$ cat config.mk
export PLATFORM = ihp-sg13g2
export DESIGN_NAME = pe64_request_scheduler
export DESIGN_NICKNAME = d
export VERILOG_FILES = /design/src/rtl/pe_pkg.sv /design/src/rtl/pe64_lookahead.sv /design/src/rtl/pe64_request_scheduler.sv
export SDC_FILE = /design/constraint.sdc
export NUM_CORES = 1
export LEC_CHECK = 0
export ABC_AREA = 1
export BUFFER_PORTS_ARGS = -buffer_cell sg13g2_buf_2
export CAP_MARGIN = 30
export CORE_MARGIN = 20
export CORE_UTILIZATION = 45
export CTS_BUF_LIST = sg13g2_buf_16
export CTS_CLUSTER_DIAMETER = 150
export DETAILED_ROUTE_END_ITERATION = 16
export HOLD_SLACK_MARGIN = 0.1
export PLACE_DENSITY = 0.71
export SETUP_SLACK_MARGIN = 0.4
export SYNTH_ARGS = -nofsm -noshare
export SYNTH_HDL_FRONTEND = slang
export SYNTH_SLANG_ARGS = --single-unit
export TNS_END_PERCENT = 20
$ cat constraint.sdc
create_clock -name clk -period 4.9 [get_ports clk]
set_input_delay 0.98 -clock clk [delete_from_list [all_inputs] [get_ports clk]]
set_output_delay 0.98 -clock clk [all_outputs]
set_load 0.02 [all_outputs]
$ cat src/rtl/pe_pkg.sv
// ---------------------------------------------------------------------------
// pe_pkg
// Shared constants and helpers for the 64-line priority-encoded request
// scheduler and its lookahead encoder.
//   N          : number of request lines
//   IDX_W      : width of an encoded index (log2 N)
//   CNT_W      : width of a population count of N bits (0..N)
//   GROUP_W    : request bits per encoder group
//   NUM_GROUPS : number of encoder groups
//   GRP_W      : width of a group number
//   COL_W      : width of a column number inside a group
//   onehot64() : expands an index into a 64-bit one-hot mask
// ---------------------------------------------------------------------------
package pe_pkg;

    localparam int N          = 64;
    localparam int IDX_W      = 6;
    localparam int CNT_W      = IDX_W + 1;
    localparam int GROUP_W    = 4;
    localparam int NUM_GROUPS = 16;
    localparam int GRP_W      = 4;
    localparam int COL_W      = 2;

    function automatic logic [N-1:0] onehot64(input logic [IDX_W-1:0] idx);
        logic [N-1:0] mask;
        mask      = '0;
        mask[idx] = 1'b1;
        return mask;
    endfunction

endpackage : pe_pkg

$ cat src/rtl/pe64_lookahead.sv
// ---------------------------------------------------------------------------
// pe64_lookahead
// Combinational 64-input priority encoder; the highest set bit wins.
// Built as a two-level lookahead: 16 four-bit group ORs select the highest
// active group, then a 4-way column encode picks the bit inside that group.
// Ports:
//   d   : input  [63:0] request vector
//   v   : output        at least one bit of d is set
//   idx : output [5:0]  index of the highest set bit (0 when d is zero)
// ---------------------------------------------------------------------------
module pe64_lookahead
    import pe_pkg::*;
(
    input  logic [N-1:0]     d,
    output logic             v,
    output logic [IDX_W-1:0] idx
);

    logic [NUM_GROUPS-1:0] group_or;
    logic [GRP_W-1:0]      grp_sel;
    logic [GROUP_W-1:0]    nibble;
    logic [COL_W-1:0]      col;

    always_comb begin
        group_or = '0;
        for (int g = 0; g < NUM_GROUPS; g++) begin
            group_or[g] = |d[g*GROUP_W +: GROUP_W];
        end
    end

    // Ascending scan so the last (highest) active group overwrites the
    // lower ones.
    always_comb begin
        grp_sel = '0;
        for (int g = 0; g < NUM_GROUPS; g++) begin
            if (group_or[g]) begin
                grp_sel = GRP_W'(g);
            end
        end
    end

    assign nibble = d[{grp_sel, 2'b00} +: GROUP_W];

    always_comb begin
        casez (nibble)
            4'b1???: col = 2'd3;
            4'b01??: col = 2'd2;
            4'b001?: col = 2'd1;
            default: col = 2'd0;
        endcase
    end

    assign v   = |group_or;
    assign idx = {grp_sel, col};

endmodule : pe64_lookahead

$ cat src/rtl/pe64_request_scheduler.sv
// ---------------------------------------------------------------------------
// pe64_request_scheduler
// Accumulates 64 sticky request lines into a pending register and issues
// the highest pending index through a single registered valid/ready slot.
// A pending bit is cleared on the edge its index is accepted, unless the
// same bit is being set again in that cycle.
// Ports:
//   clk       : input         rising-edge clock
//   rst_n     : input         asynchronous active-low reset
//   req_set   : input  [63:0] one-cycle set mask OR'd into pending
//   flush     : input         synchronous clear of pending and output slot
//   out_valid : output        issued index is valid
//   out_ready : input         consumer accepts when out_valid & out_ready
//   out_idx   : output [5:0]  issued index
//   pending   : output [63:0] pending register
//   pend_cnt  : output [6:0]  population count of pending
//   busy      : output        pending non-empty or slot occupied
// ---------------------------------------------------------------------------
module pe64_request_scheduler
    import pe_pkg::*;
(
    input  logic             clk,
    input  logic             rst_n,
    input  logic [N-1:0]     req_set,
    input  logic             flush,
    output logic             out_valid,
    input  logic             out_ready,
    output logic [IDX_W-1:0] out_idx,
    output logic [N-1:0]     pending,
    output logic [CNT_W-1:0] pend_cnt,
    output logic             busy
);

    logic [N-1:0]     pending_q,   pending_d;
    logic             out_valid_q, out_valid_d;
    logic [IDX_W-1:0] out_idx_q,   out_idx_d;
    logic [CNT_W-1:0] pend_cnt_q,  pend_cnt_d;
    logic             busy_q,      busy_d;

    logic             accept;
    logic             load;
    logic [N-1:0]     clr_mask;
    logic [N-1:0]     cand;
    logic             enc_v;
    logic [IDX_W-1:0] enc_idx;

    assign accept   = out_valid_q & out_ready;
    assign load     = ~out_valid_q | accept;
    assign clr_mask = accept ? onehot64(out_idx_q) : '0;

    // The index being accepted this cycle is masked out so it cannot be
    // re-issued from the not-yet-updated pending value.
    assign cand = pending_q & ~clr_mask;

    pe64_lookahead u_enc (
        .d   (cand),
        .v   (enc_v),
        .idx (enc_idx)
    );

    // Set is applied after clear, so a re-request of the accepted bit
    // survives and gets issued again later.
    always_comb begin
        pending_d = (pending_q & ~clr_mask) | req_set;
        if (flush) begin
            pending_d = '0;
        end
    end

    // Slot loads only when empty or draining; a stalled index is never
    // pre-empted by a higher request. out_idx keeps its last value when
    // nothing is loaded.
    always_comb begin
        out_valid_d = out_valid_q;
        out_idx_d   = out_idx_q;
        if (flush) begin
            out_valid_d = 1'b0;
        end else if (load) begin
            out_valid_d = enc_v;
            if (enc_v) begin
                out_idx_d = enc_idx;
            end
        end
    end

    // Status outputs come from next-state values so they line up with the
    // registered pending and slot contents.
    always_comb begin
        pend_cnt_d = '0;
        for (int i = 0; i < N; i++) begin
            pend_cnt_d = pend_cnt_d + CNT_W'(pending_d[i]);
        end
        busy_d = (|pending_d) | out_valid_d;
    end

    always_ff @(posedge clk or negedge rst_n) begin
        if (!rst_n) begin
            pending_q   <= '0;
            out_valid_q <= 1'b0;
            out_idx_q   <= '0;
            pend_cnt_q  <= '0;
            busy_q      <= 1'b0;
        end else begin
            pending_q   <= pending_d;
            out_valid_q <= out_valid_d;
            out_idx_q   <= out_idx_d;
            pend_cnt_q  <= pend_cnt_d;
            busy_q      <= busy_d;
        end
    end

    assign pending   = pending_q;
    assign out_valid = out_valid_q;
    assign out_idx   = out_idx_q;
    assign pend_cnt  = pend_cnt_q;
    assign busy      = busy_q;

endmodule : pe64_request_scheduler

== Word level (Yosys, flattened, before mapping) ==
Index checks and enable logic that the tools add are counted.
Word-level totals
  register bits: 79
  output and inout bits: 79
  logic and storage cells: 122
Cells by class
  add/subtract/negate cells: 63
  magnitude comparators: 2
  equality and inequality tests: 2
  shift operators: 1
  mux-type cells: 22
  bitwise gates (word level): 8
  reductions and logical operators: 19
Operators with widths (count)
  adder 7 x 1 -> 7 bit: 57
  2-to-1 mux 64 bit: 2
  OR reduction 64 bit: 2
  AND 64 bit: 1
  NOT 64 bit: 1
  OR 64 bit: 1
  variable part select 64 x 7 -> 4 bit: 1
  OR reduction 4 bit: 15
  2-to-1 mux 4 bit: 8
  2-to-1 mux 3 bit: 4
  adder 6 x 1 -> 7 bit: 1
  < comparator 6 x 7 -> 1 bit (second input constant): 1
  adder 5 x 1 -> 6 bit: 1
  demux 1 bit (select 6 bit): 1
  greater-or-equal comparator 6 x 1 -> 1 bit (second input constant): 1
  case mux 2 bit (3 select lines): 1
  adder 4 x 1 -> 5 bit: 1
  adder 3 x 1 -> 4 bit: 1
  2-to-1 mux 1 bit: 4
  2-to-1 mux 2 bit: 2
  adder 2 x 1 -> 3 bit: 1
  == test 3 x 1 -> 1 bit (second input constant): 1
  AND reduction 3 bit: 1
  adder 1 x 1 -> 2 bit: 1
  5 further kinds: 7

== Logic depth before layout (Yosys ltp) ==
Gate-level depths: netlist of the first run.
  depth after elaboration: 72
  depth in mapped cells: 46

== Modules after synthesis ==
From an unflattened synthesis of the first run, not the netlist that was laid out.
Unflattened totals
  cell total of the unflattened synthesis: 1197
  area, all modules: 13208.6 um^2
By module, submodules not included
  pe64_request_scheduler: instances 1, cells each 997, area an instance 11508.5 um^2
  pe64_lookahead: instances 1, cells each 200, area an instance 1700.1 um^2

== Worst setup path before layout of the first run ==
Ideal clock, no wire load.
  path kind: input-to-reg
  start: input out_ready
  end: register pend_cnt_q[5], in the netlist pend_cnt[5]
  library setup time: 118 ps
  arrival: 3910 ps
  data required time: 4782 ps
  setup slack: 871 ps
  stages: 35
  buffers on the path: 1
  cell sequence: nand2_2 > buf_4 > inv_2 > nand3_1 > o21ai_1 > a21oi_2 > nand2b_1 > nand2_1 > xor2_1 > inv_2 > nand3_1 > and2_2 > nand2b_1 > nor2b_1 > xnor2_1 > xnor2_1 > xnor2_1 > xor2_1 > xnor2_1 > nand2_1 > nand2_2 > xnor2_1 > nand2b_1 > nand2_2 > nand2_1 > nand2_1 > xnor2_1 > nand2_2 > nand2_2 > nand2_2 > nand2_2 > nand2_2 > nand2_1 > nand2_2 > nand2_1
Between the ends
  elaborated cells on any way between the ends: 69
RTL lines
  from (decl): RTL line pe64_request_scheduler.sv:27  | input logic out_ready,
  AND 1 bit: RTL line pe64_request_scheduler.sv:47  | assign accept = out_valid_q & out_ready;
  2-to-1 mux 64 bit: RTL line pe64_request_scheduler.sv:49  | assign clr_mask = accept ? onehot64(out_idx_q) : '0;
  NOT 64 bit: RTL line pe64_request_scheduler.sv:64  | pending_d = (pending_q & ~clr_mask) | req_set;
  AND 64 bit: RTL line pe64_request_scheduler.sv:64
  OR 64 bit: RTL line pe64_request_scheduler.sv:64
  2-to-1 mux 64 bit: RTL line pe64_request_scheduler.sv:65  | if (flush) begin
  via pending_d[25]: RTL line pe64_request_scheduler.sv:34  | logic [N-1:0] pending_q, pending_d;
  adder 7 x 1 -> 7 bit (39 in a row): RTL line pe64_request_scheduler.sv:91  | pend_cnt_d = pend_cnt_d + CNT_W'(pending_d[i]);
  via pend_cnt_d[5]: RTL line pe64_request_scheduler.sv:37  | logic [CNT_W-1:0] pend_cnt_q, pend_cnt_d;
  to (signal assigned): RTL line pe64_request_scheduler.sv:107  | pend_cnt_q <= pend_cnt_d;
  to (decl): RTL line pe64_request_scheduler.sv:37
The timed path passes the listed nets, and every way through them passes these cells.
A chain may end at the register's enable or synchronous reset.

== Worst setup path after layout of the first run ==
  start: input out_ready
  end: register pend_cnt_q[5], in the netlist pend_cnt[5]
Between the ends
  elaborated cells on any way between the ends: 69
RTL lines (RTL line)
  AND 1 bit: pe64_request_scheduler.sv:47
  2-to-1 mux 64 bit: pe64_request_scheduler.sv:49
  NOT 64 bit: pe64_request_scheduler.sv:64
  AND 64 bit: pe64_request_scheduler.sv:64
  OR 64 bit: pe64_request_scheduler.sv:64
  2-to-1 mux 64 bit: pe64_request_scheduler.sv:65
  via pending_d[61]: pe64_request_scheduler.sv:34
  adder 7 x 1 -> 7 bit (3 in a row): pe64_request_scheduler.sv:91
  via pend_cnt_d[5]: pe64_request_scheduler.sv:37
The timed path passes the listed nets, and every way through them passes these cells.

==> results of run 1 <==
cell type report:
type                    count  area [um2]  share of cell area (%)
flip-flops and latches     79        3870                   24.60
repair buffers            275        2351                   14.95
clock buffers              17       771.1                   4.902
multi-input cells         801        7544                   47.96
clock inverters             1       5.443                 0.03460
inverters                 212        1188                   7.555
stage by stage:
step / cells / instance area, um2 / hold WS (ns) / setup WS (ns)
final: 1385 / 15730 / 0.3677 / 0.4572
after global routing: 1385 / 15730 / 0.3978 / 0.1993
after CTS: 1306 / 14760 / 0.3679 / 0.4036
after detailed placement: 1282 / 13940 / 0.3594 / 0.04789
after global placement: 1282 / 13940 / 0.3467 / 0.09949
after floorplan: 1111 / 12510 / 0.3870 / 0.8711
routing by layer:
layer	vias to the layer above	track usage [%]
Metal5	-	0
Metal2	3839	29.45
Metal1	4200	-
Metal4	19	1.165
Metal3	510	18.07
critical path: cells and delay by family:
kind	cells	cell delay [ns]
AND/OR/NAND/NOR	27	2.35
AO/OA/AOI/OAI	4	0.56
XOR/XNOR	2	0.34
buffers and inverters	3	0.30
sequential cells by signal, indices dropped and copies added, names as in the netlist:
name	flops
pending	64
out_valid	1
busy	1
pend_cnt	7
out_idx	6
worst max path at each step:
stage	start	to	slack (ns)	cells past startpoint
final	out_ready	pend_cnt[5]	0.46	36
after detailed placement	out_ready	pend_cnt[5]	0.05	38
after global routing	out_ready	pend_cnt[5]	0.20	39
after global placement	out_ready	pend_cnt[5]	0.1	37
after floorplan	out_ready	pend_cnt[5]	0.87	35
after CTS	out_ready	pend_cnt[5]	0.40	37
what timing repair did:
item | in CTS | in global routing
setup buffers | 6 | 79
endpoints found under the setup margin | 2 | 6
resized for setup | 0 | 88
pin swaps | 4 | 84
hold buffers | 0 | 0
cells in the mapped netlist (12+ instances only):
master / instances
sg13g2_nand2_1: 236
sg13g2_inv_1: 202
sg13g2_nand3_1: 141
sg13g2_o21ai_1: 107
sg13g2_a21oi_1: 83
sg13g2_dfrbpq_1: 79
sg13g2_nor2_1: 40
sg13g2_xnor2_1: 33
sg13g2_nand2b_1: 26
sg13g2_nand2_2: 25
sg13g2_nor2b_1: 17
sg13g2_nor4_1: 17
sg13g2_nand4_1: 12
sg13g2_xor2_1: 12
kinds of logic (layout without fill, tap and decap cells):
kind of cell              count (synthesis)  count (layout)
xor gates and xnor gates                 45              45
and+or+nand+nor                         548             548
buffers and inverters                   231             505
DFF                                      79              79
muxes                                     1               1
AOI/OAI and AO/OA                       207             207
cell usage in the layout, fill, tap and decap left out, drive strengths merged:
master and instances:
nand2b 27, mux2 1, nand3 141, nor2b 17
and3 1, xnor2 33, a221oi 1, nand4 12
and2 11, a22oi 7, nor3 16, a21o 2
o21ai 107, xor2 12, nor2 43, nand3b 1
a21oi 90, dfrbpq 79, buf 292, inv 213
nor4 18, nand2 261
where the power goes:
part,switching (mW),total [mW],internal (mW)
Combinational,1.06,1.79,0.737
Clock,0.214,0.714,0.500
Sequential,0.0289,1.02,0.995
Total,1.30,3.53,2.23
==> metrics.cfg, run 1 <==
[routing]
detail_route.wirelength.metal2_um = 19180
first_iteration_detailed_routing_drc_count = 753
firstDrtPassIters = 5
routedWlPerCell_um = 28.62
detailroute.wirelength.metal4_um = 3820
drc = 0
metal3_wire_length_um = 16470
postRouteAntennaNets = 0
highest-signal-layer = Metal5
viasPerCell = 6.186
routed_wire_length_um = 39640
vias = 8568

[logic_synthesis]
yosysUniqueCellTypes = 34
combinational_family_with_the_most_area_after_synthesis = simple AND/OR/NAND/NOR gates
post_synth.cell_area_avg_um2 = 11.26
post_synth_and_or_nand_nor_area_fraction_pct = 37.07
synth_compound_gate_area_share_pct = 15.51
share_of_yosys_cell_area_claimed_by_the_top_area_cell_type_pct = 30.93
syn_nets = 1179
synth.ff_latch_count = 79
netlist.top_cell.by_area = sg13g2_dfrbpq_1
synth_ff_type = sg13g2_dfrbpq_1
yosysWarnings = 1
synth-xor-area-share_pct = 5.221
synthMuxAreaShare_pct = 0.1450
synth.yosys.seq_area_share_pct = 30.93
synth_area_leaders = sg13g2_dfrbpq_1 (31%), sg13g2_nand2_1 (14%), sg13g2_nand3_1 (10%), sg13g2_inv_1 (8.8%), sg13g2_o21ai_1 (7.8%)
synth_area_um2 = 12510
gate_count_after_technology_mapping = 1111

[critical_path]
worstSetupEndpointType = flop
rr_startpoint = out_idx[4]
critical_path.max_fanout = 7
worst-endpoint-required_ns = 5.00
critical-path-slowest-cell = sg13g2_xnor2_1
path_common_cell = sg13g2_nand2_2
r2r_setup_slack_ns = 0.74
cpPeakStageDelay_ns = 0.20
timing.setup.critical_path_class = primary input to flop
cp_data_arrival_time_ns = 4.54
start_kind = primary input
worstRegToRegCells = 33
regToRegEndpoint = pend_cnt[5]

[floorplanning]
fp.dieArea_um2 = 42740
core_area_um2 = 27070
dieWidth_um = 206.7
die-height_um = 206.7
number_of_top_level_pins = 147
tapCellCount = 0
start_util_pct = 46.22
placement_rows = 43

[clock_tree]
clock_path_buffers = 2
cts_tree = built
clk_root_buffer_cell = sg13g2_buf_16
clock_latency_at_the_later_pin_of_the_worst_skew_pair_ns = 0.22
cts-buffers-inserted = 17
cts_num_sinks = 79
cts_htree_levels = 4
path_clk_slew_ns = 0.02

[timing]
rsz0062_at_grt = true
transition_time_at_the_pin_with_the_least_slew_margin_ns = 0.5173
achievable-frequency_mhz = 225.1
post-route-period-util_pct = 90.67
timing.final.hold_violations = 0
final.setup_skew_ns = 0.006779
final.setup.tns_ns = 0
max_fanout_violation_count = 1
max-slew-margin-rel_pct = 79.37
report.final.setup_viol = 0
final-max-slew-violation-count = 0
fin_crit_ns = 4.443

[min_path]
hold_path_depth = 2
hold_class = flop to flop
worstHoldStart = out_valid
min_delay_worst_endpoint = out_valid

[outcome]
violations = max-fanout violations
outcome = complete, but fails checks

[global_route]
overflow = 0
antenna_found_initial = 0
grt_start_max_net_pins = 17
grt.total_usage_pct = 11.82
first_global_vias = 7795
global_route_wire_length_before_repair_um = 55740

[final_layout]
nFillCells = 1649
syn2layout_area_growth_pct = 25.72
postLayoutCoreUtil_pct = 58.11
antenna-diode-count = 0
post_route_cells_drive_above_1_share_pct = 21.95
layout.nets = 1454

[power_and_ir_drop]
vdd_drop_max_mv = 38.13
power_density_nw_per_um2 = 224.5
power_mw = 3.531
leakagePower_nw = 778.4

[place]
place.detailed.hpwl_um = 32790
port_buffers = 146
place_congestion = 0.6172

[run]
maxCapViolations = 0

No activity file was read; power rests on OpenSTA's default activity.
==> run 2: changes to the inputs <==
--- a/config.mk
+++ b/config.mk
@@ -5,7 +5,7 @@
 export SDC_FILE = /design/constraint.sdc
 export NUM_CORES = 1
 export LEC_CHECK = 0
-export ABC_AREA = 1
+export ABC_AREA = 0
 export BUFFER_PORTS_ARGS = -buffer_cell sg13g2_buf_2
 export CAP_MARGIN = 30
 export CORE_MARGIN = 20
@@ -14,7 +14,7 @@
 export CTS_CLUSTER_DIAMETER = 150
 export DETAILED_ROUTE_END_ITERATION = 16
 export HOLD_SLACK_MARGIN = 0.1
-export PLACE_DENSITY = 0.71
+export PLACE_DENSITY = 0.7
 export SETUP_SLACK_MARGIN = 0.4
 export SYNTH_ARGS = -nofsm -noshare
 export SYNTH_HDL_FRONTEND = slang
==> metrics.cfg, run 2 <==
[critical_path]
path_common_cell = sg13g2_a221oi_1  ; was sg13g2_nand2_2
worst_path_dominant_cell_family = compound AO/OA/AOI/OAI gates  ; was simple AND/OR/NAND/NOR gates
start_kind = primary input  ; unchanged
worstSetupStartpoint = out_ready  ; unchanged
critical-path-slowest-cell = sg13g2_o21ai_1  ; was sg13g2_xnor2_1
rr_startpoint = out_idx[4]  ; unchanged
cpPeakStageDelay_ns = 0.26  ; was 0.20 ns
worstSetupEndpointType = flop  ; unchanged
worst-endpoint-required_ns = 4.99  ; was 5.00 ns
cp_data_arrival_time_ns = 4.48  ; was 4.54 ns
critical_path.max_fanout = 8  ; was 7
worst-path-buf-inv = 5  ; was 3
timing.setup.critical_path_class = primary input to flop  ; unchanged

[timing]
pnr_worst_setup_slack_ns = 0.5110  ; was 0.4572 ns
report.final.setup_viol = 0  ; unchanged
rsz0062_at_grt = true  ; unchanged
max_fanout_violation_count = 1  ; unchanged
final-max-slew-violation-count = 0  ; unchanged
timing.final.hold_violations = 0  ; unchanged
transition_time_at_the_pin_with_the_least_slew_margin_ns = 0.3840  ; was 0.5173 ns
fin_crit_ns = 4.389  ; was 4.443 ns
final.setup_skew_ns = 0.006836  ; was 0.006779 ns
achievable-frequency_mhz = 227.8  ; was 225.1 MHz
final.setup.tns_ns = 0  ; unchanged
post-route-period-util_pct = 89.57  ; was 90.67%
max-slew-margin-rel_pct = 84.68  ; was 79.37%

[final_layout]
leading_cell_type_in_the_layout_fill_and_taps_excluded = sg13g2_buf_2  ; was sg13g2_inv_1
finalNonFillerCells = 1360  ; was 1385
post_route_cells_drive_above_1_share_pct = 19.12  ; was 21.95%
antenna-diode-count = 0  ; unchanged
syn2layout_area_growth_pct = 19.29  ; was 25.72%
layout.cells.most_common_list = sg13g2_buf_2 (171), sg13g2_buf_1 (127), sg13g2_nor2_1 (111), sg13g2_o21ai_1 (102), sg13g2_nand2_1 (89)  ; was sg13g2_inv_1 (198), sg13g2_nand2_1 (187), sg13g2_buf_2 (153), sg13g2_nand3_1 (141), sg13g2_buf_1 (118)
nFillCells = 1871  ; was 1649
layout.area.seq_um2 = 3870  ; unchanged
largest_register_ff_count = 64  ; unchanged
multi_input_area_um2 = 9495  ; was 7544 um2
layout.nets = 1429  ; was 1454

[routing]
vias = 9471  ; was 8568
first_iteration_detailed_routing_drc_count = 835  ; was 753
viasPerCell = 6.964  ; was 6.186
routedWlPerCell_um = 32.79  ; was 28.62 um
drc = 0  ; unchanged
postRouteAntennaNets = 0  ; unchanged
firstDrtPassIters = 5  ; unchanged
routed_wire_length_um = 44600  ; was 39640 um
detail_route.wirelength.metal2_um = 21320  ; was 19180 um
metal3_wire_length_um = 18480  ; was 16470 um
detailroute.wirelength.metal4_um = 4670  ; was 3820 um

[clock_tree]
cts-buffers-inserted = 17  ; unchanged
cts_num_sinks = 79  ; unchanged
cts_htree_levels = 4  ; unchanged
clock_path_buffers = 2  ; unchanged
path_clk_slew_ns = 0.02  ; about the same
cts_tree = built  ; unchanged
clk_root_buffer_cell = sg13g2_buf_16  ; unchanged
clock_latency_at_the_later_pin_of_the_worst_skew_pair_ns = 0.22  ; about the same
post_cts_hold_fix_bufs = 0  ; unchanged

[global_route]
grt_start_max_net_pins = 17  ; unchanged
antenna_found_initial = 0  ; unchanged
overflow = 0  ; unchanged
first_global_vias = 8401  ; was 7795
global_route_wire_length_before_repair_um = 62790  ; was 55740 um
grt.total_usage_pct = 11.77  ; was 11.82%

[place]
pre_cts_ws_ns = 0.1040  ; was 0.04789 ns
place.detailed.hpwl_um = 37010  ; was 32790 um
place_congestion = 0.6293  ; was 0.6172
port_buffers = 146  ; unchanged
placed_cells = 1261  ; was 1282

[floorplanning]
fp.dieArea_um2 = 47740  ; was 42740 um2
start_util_pct = 46.30  ; was 46.22%
die-height_um = 218.5  ; was 206.7 um
dieWidth_um = 218.5  ; was 206.7 um
tapCellCount = 0  ; unchanged
number_of_top_level_pins = 147  ; unchanged
placement_rows = 46  ; was 43
core_area_um2 = 30960  ; was 27070 um2

[logic_synthesis]
synthMuxAreaShare_pct = 3.835  ; was 0.1450%
synth.yosys.seq_area_share_pct = 27.00  ; was 30.93%
synth_area_leaders = sg13g2_dfrbpq_1 (27%), sg13g2_xnor2_1 (8.0%), sg13g2_o21ai_1 (6.5%), sg13g2_a21oi_1 (6.1%), sg13g2_nor2_1 (5.7%)  ; was sg13g2_dfrbpq_1 (31%), sg13g2_nand2_1 (14%), sg13g2_nand3_1 (10%), sg13g2_inv_1 (8.8%), sg13g2_o21ai_1 (7.8%)
netlist.top_cell.by_area = sg13g2_dfrbpq_1  ; unchanged
synth_compound_gate_area_share_pct = 20.92  ; was 15.51%
share_of_yosys_cell_area_claimed_by_the_top_area_cell_type_pct = 27.00  ; was 30.93%
synth_ff_type = sg13g2_dfrbpq_1  ; unchanged
combinational_family_with_the_most_area_after_synthesis = simple AND/OR/NAND/NOR gates  ; unchanged
synth.ff_latch_count = 79  ; unchanged
yosysUniqueCellTypes = 41  ; was 34
yosys-top-cells-count = sg13g2_nor2_1 (113), sg13g2_o21ai_1 (102), sg13g2_a21oi_1 (97)  ; was sg13g2_nand2_1 (236), sg13g2_inv_1 (202), sg13g2_nand3_1 (141)
synth-xor-area-share_pct = 10.13  ; was 5.221%
post_synth_and_or_nand_nor_area_fraction_pct = 30.54  ; was 37.07%
gate_count_after_technology_mapping = 1101  ; was 1111
syn_nets = 1169  ; was 1179
yosysWarnings = 1  ; unchanged
post_synth.cell_area_avg_um2 = 13.02  ; was 11.26 um2
synth_area_um2 = 14340  ; was 12510 um2
yosys.cell_count.top_type = sg13g2_nor2_1  ; was sg13g2_nand2_1

[min_path]
hold_class = flop to flop  ; unchanged
worstHoldStart = out_idx[0]  ; was out_valid

[power_and_ir_drop]
leakagePower_nw = 947.7  ; was 778.4 nW
vdd_drop_max_mv = 8.314  ; was 38.13 mV
power_mw = 4.127  ; was 3.531 mW
power_density_nw_per_um2 = 241.3  ; was 224.5 nW/um2

[outcome]
violations = max-fanout violations  ; unchanged
outcome = complete, but fails checks  ; unchanged

[run]
maxCapViolations = 0  ; unchanged

-- run 2: changes by cell type after synthesis, sizes merged, moves of 46 or more --
cell	previous run	this run
xnor2	33	79
inv	212	58
nor2	43	117
buf	19	65
nand2	261	92
nand3	141	36
-- run 2: worst paths after layout --
path	to	slack, ns	cells past startpoint
max	pend_cnt[6]	0.51	25
min	out_idx[0]	0.36	2
max reg2reg	pend_cnt[4]	0.68	24
min reg2reg	out_idx[0]	0.36	2
max in group asynchronous	pending[0]	3.09	4
min in group asynchronous	pend_cnt[0]	0.97	1
-- run 2: layout make-up --
type	count	share of cell area (%)
Timing Repair Buffer	306	15.43
Sequential cell	79	22.63
Clock inverter	1	0.03183
Inverter	58	1.878
Clock buffer	17	4.509
Multi-Input combinational cell	899	55.52
-- run 2: cells by family (layout without fill, tap and decap cells) --
family / Yosys count / in the layout
buffers and inverters: 123 / 382
multiplexers: 27 / 27
XOR/XNOR: 100 / 100
AND/OR/NAND/NOR: 482 / 482
AO/OA/AOI/OAI: 290 / 290
flip-flops: 79 / 79
-- run 2: what timing repair did --
action                     in CTS  in global routing
pin swaps                       7                 64
gates resized for setup         1                 38
setup buffers                  10                 71
setup endpoints to repair       3                  6
-- run 2: metal layers --
metal | global-route usage, % | share of wire (%) | vias up
Metal5 | 0 | 0.27 | -
Metal4 | 0.8582 | 10 | 15
Metal1 | - | - | 4439
Metal3 | 17.69 | 41 | 584
Metal2 | 30.03 | 48 | 4433
-- run 2: worst register-to-register path: cells and delay by family, from the launching register on --
kind / cells / stage delay [ns]
AO/OA/AOI/OAI: 7 / 0.93
AND/OR/NAND/NOR: 8 / 1.26
buffers and inverters: 3 / 0.56
XOR/XNOR: 4 / 0.63
multiplexers: 2 / 0.44
flip-flops: 1 / 0.27
-- run 2: report_power, final --
group          internal (mW)  total, mW  switching, mW
clock                  0.500      0.718          0.217
combinational           1.04       2.35           1.31
sequential              1.02       1.06         0.0372
total                   2.56       4.13           1.57
-- run 2: stage by stage --
stage	utilization, %	instance area, um2	hold WS (ns)
2_1_floorplan	-	14340	0.3656
3_3_place_gp	49.96	15470	0.3460
3_5_place_dp	49.96	15470	0.3418
4_1_cts	52.74	16330	0.3496
5_1_grt	55.23	17100	0.3758
6_report	55.23	17100	0.3582
==> run 3: changes to the inputs <==
--- a/config.mk
+++ b/config.mk
@@ -15,6 +15,7 @@
 export DETAILED_ROUTE_END_ITERATION = 16
 export HOLD_SLACK_MARGIN = 0.1
 export PLACE_DENSITY = 0.7
+export RECOVER_POWER = 100
 export SETUP_SLACK_MARGIN = 0.4
 export SYNTH_ARGS = -nofsm -noshare
 export SYNTH_HDL_FRONTEND = slang
==> metrics.cfg, run 3 (synthesis gave the netlist of run 2 again) <==
[place]
placed_cells = 1261  ; unchanged
place.detailed.hpwl_um = 37010  ; unchanged
port_buffers = 146  ; unchanged
postPlaceCellArea_um2 = 15470  ; unchanged
place_congestion = 0.6293  ; unchanged

[outcome]
violations = max-fanout violations  ; unchanged
outcome = complete, but fails checks  ; unchanged

[clock_tree]
cts_num_sinks = 79  ; unchanged
cts_tree = built  ; unchanged
post_cts_hold_fix_bufs = 0  ; unchanged
clock_latency_at_the_later_pin_of_the_worst_skew_pair_ns = 0.22  ; about the same
clock_path_buffers = 2  ; unchanged
path_clk_slew_ns = 0.02  ; about the same
cts_htree_levels = 4  ; unchanged
cts-buffers-inserted = 17  ; unchanged
clk_root_buffer_cell = sg13g2_buf_16  ; unchanged

[timing]
achievable-frequency_mhz = 221.2  ; was 227.8 MHz
final.setup_skew_ns = 0.007240  ; was 0.006836 ns
max-slew-margin-rel_pct = 84.26  ; was 84.68%
final.setup.tns_ns = 0  ; unchanged
rsz0062_at_grt = true  ; unchanged
fin_crit_ns = 4.521  ; was 4.389 ns
hold-worst-slack_ns = 0.3582  ; about the same
max_fanout_violation_count = 1  ; unchanged
final-max-slew-violation-count = 0  ; unchanged
timing.final.hold_violations = 0  ; unchanged
report.final.setup_viol = 0  ; unchanged
post-route-period-util_pct = 92.27  ; was 89.57%
transition_time_at_the_pin_with_the_least_slew_margin_ns = 0.3948  ; was 0.3840 ns

[power_and_ir_drop]
vdd_drop_max_mv = 8.301  ; was 8.314 mV
leakagePower_nw = 946.8  ; was 947.7 nW
power_density_nw_per_um2 = 244.5  ; was 241.3 nW/um2

[floorplanning]
dieWidth_um = 218.5  ; unchanged
core_area_um2 = 30960  ; unchanged
die-height_um = 218.5  ; unchanged
placement_rows = 46  ; unchanged
fp.dieArea_um2 = 47740  ; unchanged
tapCellCount = 0  ; unchanged
start_util_pct = 46.30  ; unchanged
number_of_top_level_pins = 147  ; unchanged

[final_layout]
layout.cell_area.non_filler_um2 = 16800  ; was 17100 um2
layout.cells.most_common_list = sg13g2_buf_1 (217), sg13g2_nor2_1 (111), sg13g2_o21ai_1 (102), sg13g2_a21oi_1 (102), sg13g2_nand2_1 (89)  ; was sg13g2_buf_2 (171), sg13g2_buf_1 (127), sg13g2_nor2_1 (111), sg13g2_o21ai_1 (102), sg13g2_nand2_1 (89)
finalNonFillerCells = 1360  ; unchanged
syn2layout_area_growth_pct = 17.21  ; was 19.29%
post_route_cells_drive_above_1_share_pct = 10.66  ; was 19.12%
leading_cell_type_in_the_layout_fill_and_taps_excluded = sg13g2_buf_1  ; was sg13g2_buf_2
largest_register_ff_count = 64  ; unchanged
nFillCells = 1934  ; was 1871
layout.nets = 1429  ; unchanged
layout.area.seq_um2 = 3870  ; unchanged
multi_input_area_um2 = 9366  ; was 9495 um2
antenna-diode-count = 0  ; unchanged

[critical_path]
cp_data_arrival_time_ns = 4.60  ; was 4.48 ns
worst-endpoint-required_ns = 4.98  ; was 4.99 ns
worstSetupEndpointType = flop  ; unchanged
worst-path-buf-inv = 5  ; unchanged
worst_path_dominant_cell_family = simple AND/OR/NAND/NOR gates  ; was compound AO/OA/AOI/OAI gates
critical_path.max_fanout = 8  ; unchanged
regToRegEndpoint = pend_cnt[4]  ; unchanged
worstRegToRegCells = 24  ; unchanged
critical-path-slowest-cell = sg13g2_and3_1  ; was sg13g2_o21ai_1
r2r_setup_slack_ns = 0.53  ; was 0.68 ns
timing.setup.critical_path_class = primary input to flop  ; unchanged
cpPeakStageDelay_ns = 0.24  ; was 0.26 ns
start_kind = primary input  ; unchanged
path_common_cell = sg13g2_xnor2_1  ; was sg13g2_a221oi_1
rr_startpoint = out_idx[4]  ; unchanged
crit_cells = 26  ; was 25

[routing]
routed_wire_length_um = 44410  ; was 44600 um
firstDrtPassIters = 5  ; unchanged
routedWlPerCell_um = 32.65  ; was 32.79 um
postRouteAntennaNets = 0  ; unchanged
vias = 9476  ; was 9471
first_iteration_detailed_routing_drc_count = 821  ; was 835
metal3_wire_length_um = 18370  ; was 18480 um
drc = 0  ; unchanged
detailroute.wirelength.metal4_um = 4211  ; was 4670 um
viasPerCell = 6.968  ; was 6.964
detail_route.wirelength.metal2_um = 21780  ; was 21320 um

[global_route]
overflow = 0  ; unchanged
global_route_wire_length_before_repair_um = 62790  ; unchanged
grt.total_usage_pct = 11.77  ; unchanged
first_global_vias = 8401  ; unchanged
antenna_found_initial = 0  ; unchanged
grt_start_max_net_pins = 17  ; unchanged

[run]
maxCapViolations = 0  ; unchanged

[min_path]
hold_class = flop to flop  ; unchanged
hold_path_depth = 2  ; unchanged
min_delay_worst_endpoint = out_idx[0]  ; unchanged
worstHoldStart = out_idx[0]  ; unchanged

[run 3: metal layers]
| layer | part of all wire, % | up-vias | global-route usage, % |
|---|---|---|---|
| Metal2 | 49 | 4461 | 30.03 |
| Metal5 | 0.13 | - | 0 |
| Metal4 | 9.5 | 10 | 0.8582 |
| Metal3 | 41 | 565 | 17.69 |
| Metal1 | - | 4440 | - |
[run 3: worst max path at each step]
stage / from / to
floorplan: out_ready / pend_cnt[4]
global placement: out_ready / pend_cnt[4]
detailed placement: out_ready / pend_cnt[6]
CTS: out_ready / pend_cnt[6]
global route: out_ready / pend_cnt[4]
finish: out_ready / pend_cnt[4]
[run 3: metrics by stage]
step                      total power, mW  utilization [%]  worst slack (ns)
after floorplan                     2.801                -            0.6408
after CTS                           4.008            52.74            0.3973
final                               4.109            54.27            0.3789
after global placement              3.190            49.96            0.1636
after global routing                4.396            54.27            0.1396
after detailed placement            3.222            49.96            0.1040
[run 3: where the power goes]
part / internal [mW] / total, mW / switching [mW]
Sequential: 1.02 / 1.05 / 0.0348
Clock: 0.500 / 0.720 / 0.219
Combinational: 1.02 / 2.34 / 1.31
[run 3: area by class of cell]
cell class | count | area share, %
multi-input cells | 899 | 55.74
clock buffers | 17 | 4.589
clock inverters | 1 | 0.03239
inverters | 58 | 1.911
flip-flops and latches | 79 | 23.03
repair buffers | 306 | 14.70
[run 3: what timing repair did]
item                                    CTS  global route
pin swaps                                 7            64
endpoints found under the setup margin    3             6
endpoints found under the hold margin     0             0
setup buffers                            10            71
gates resized for setup                   1            38
[run 3: worst min-delay path, cell delays in order (launching register included)]
cell and delay, ns:
sg13g2_dfrbpq_1 0.21, sg13g2_inv_1 0.05, sg13g2_a22oi_1 0.06
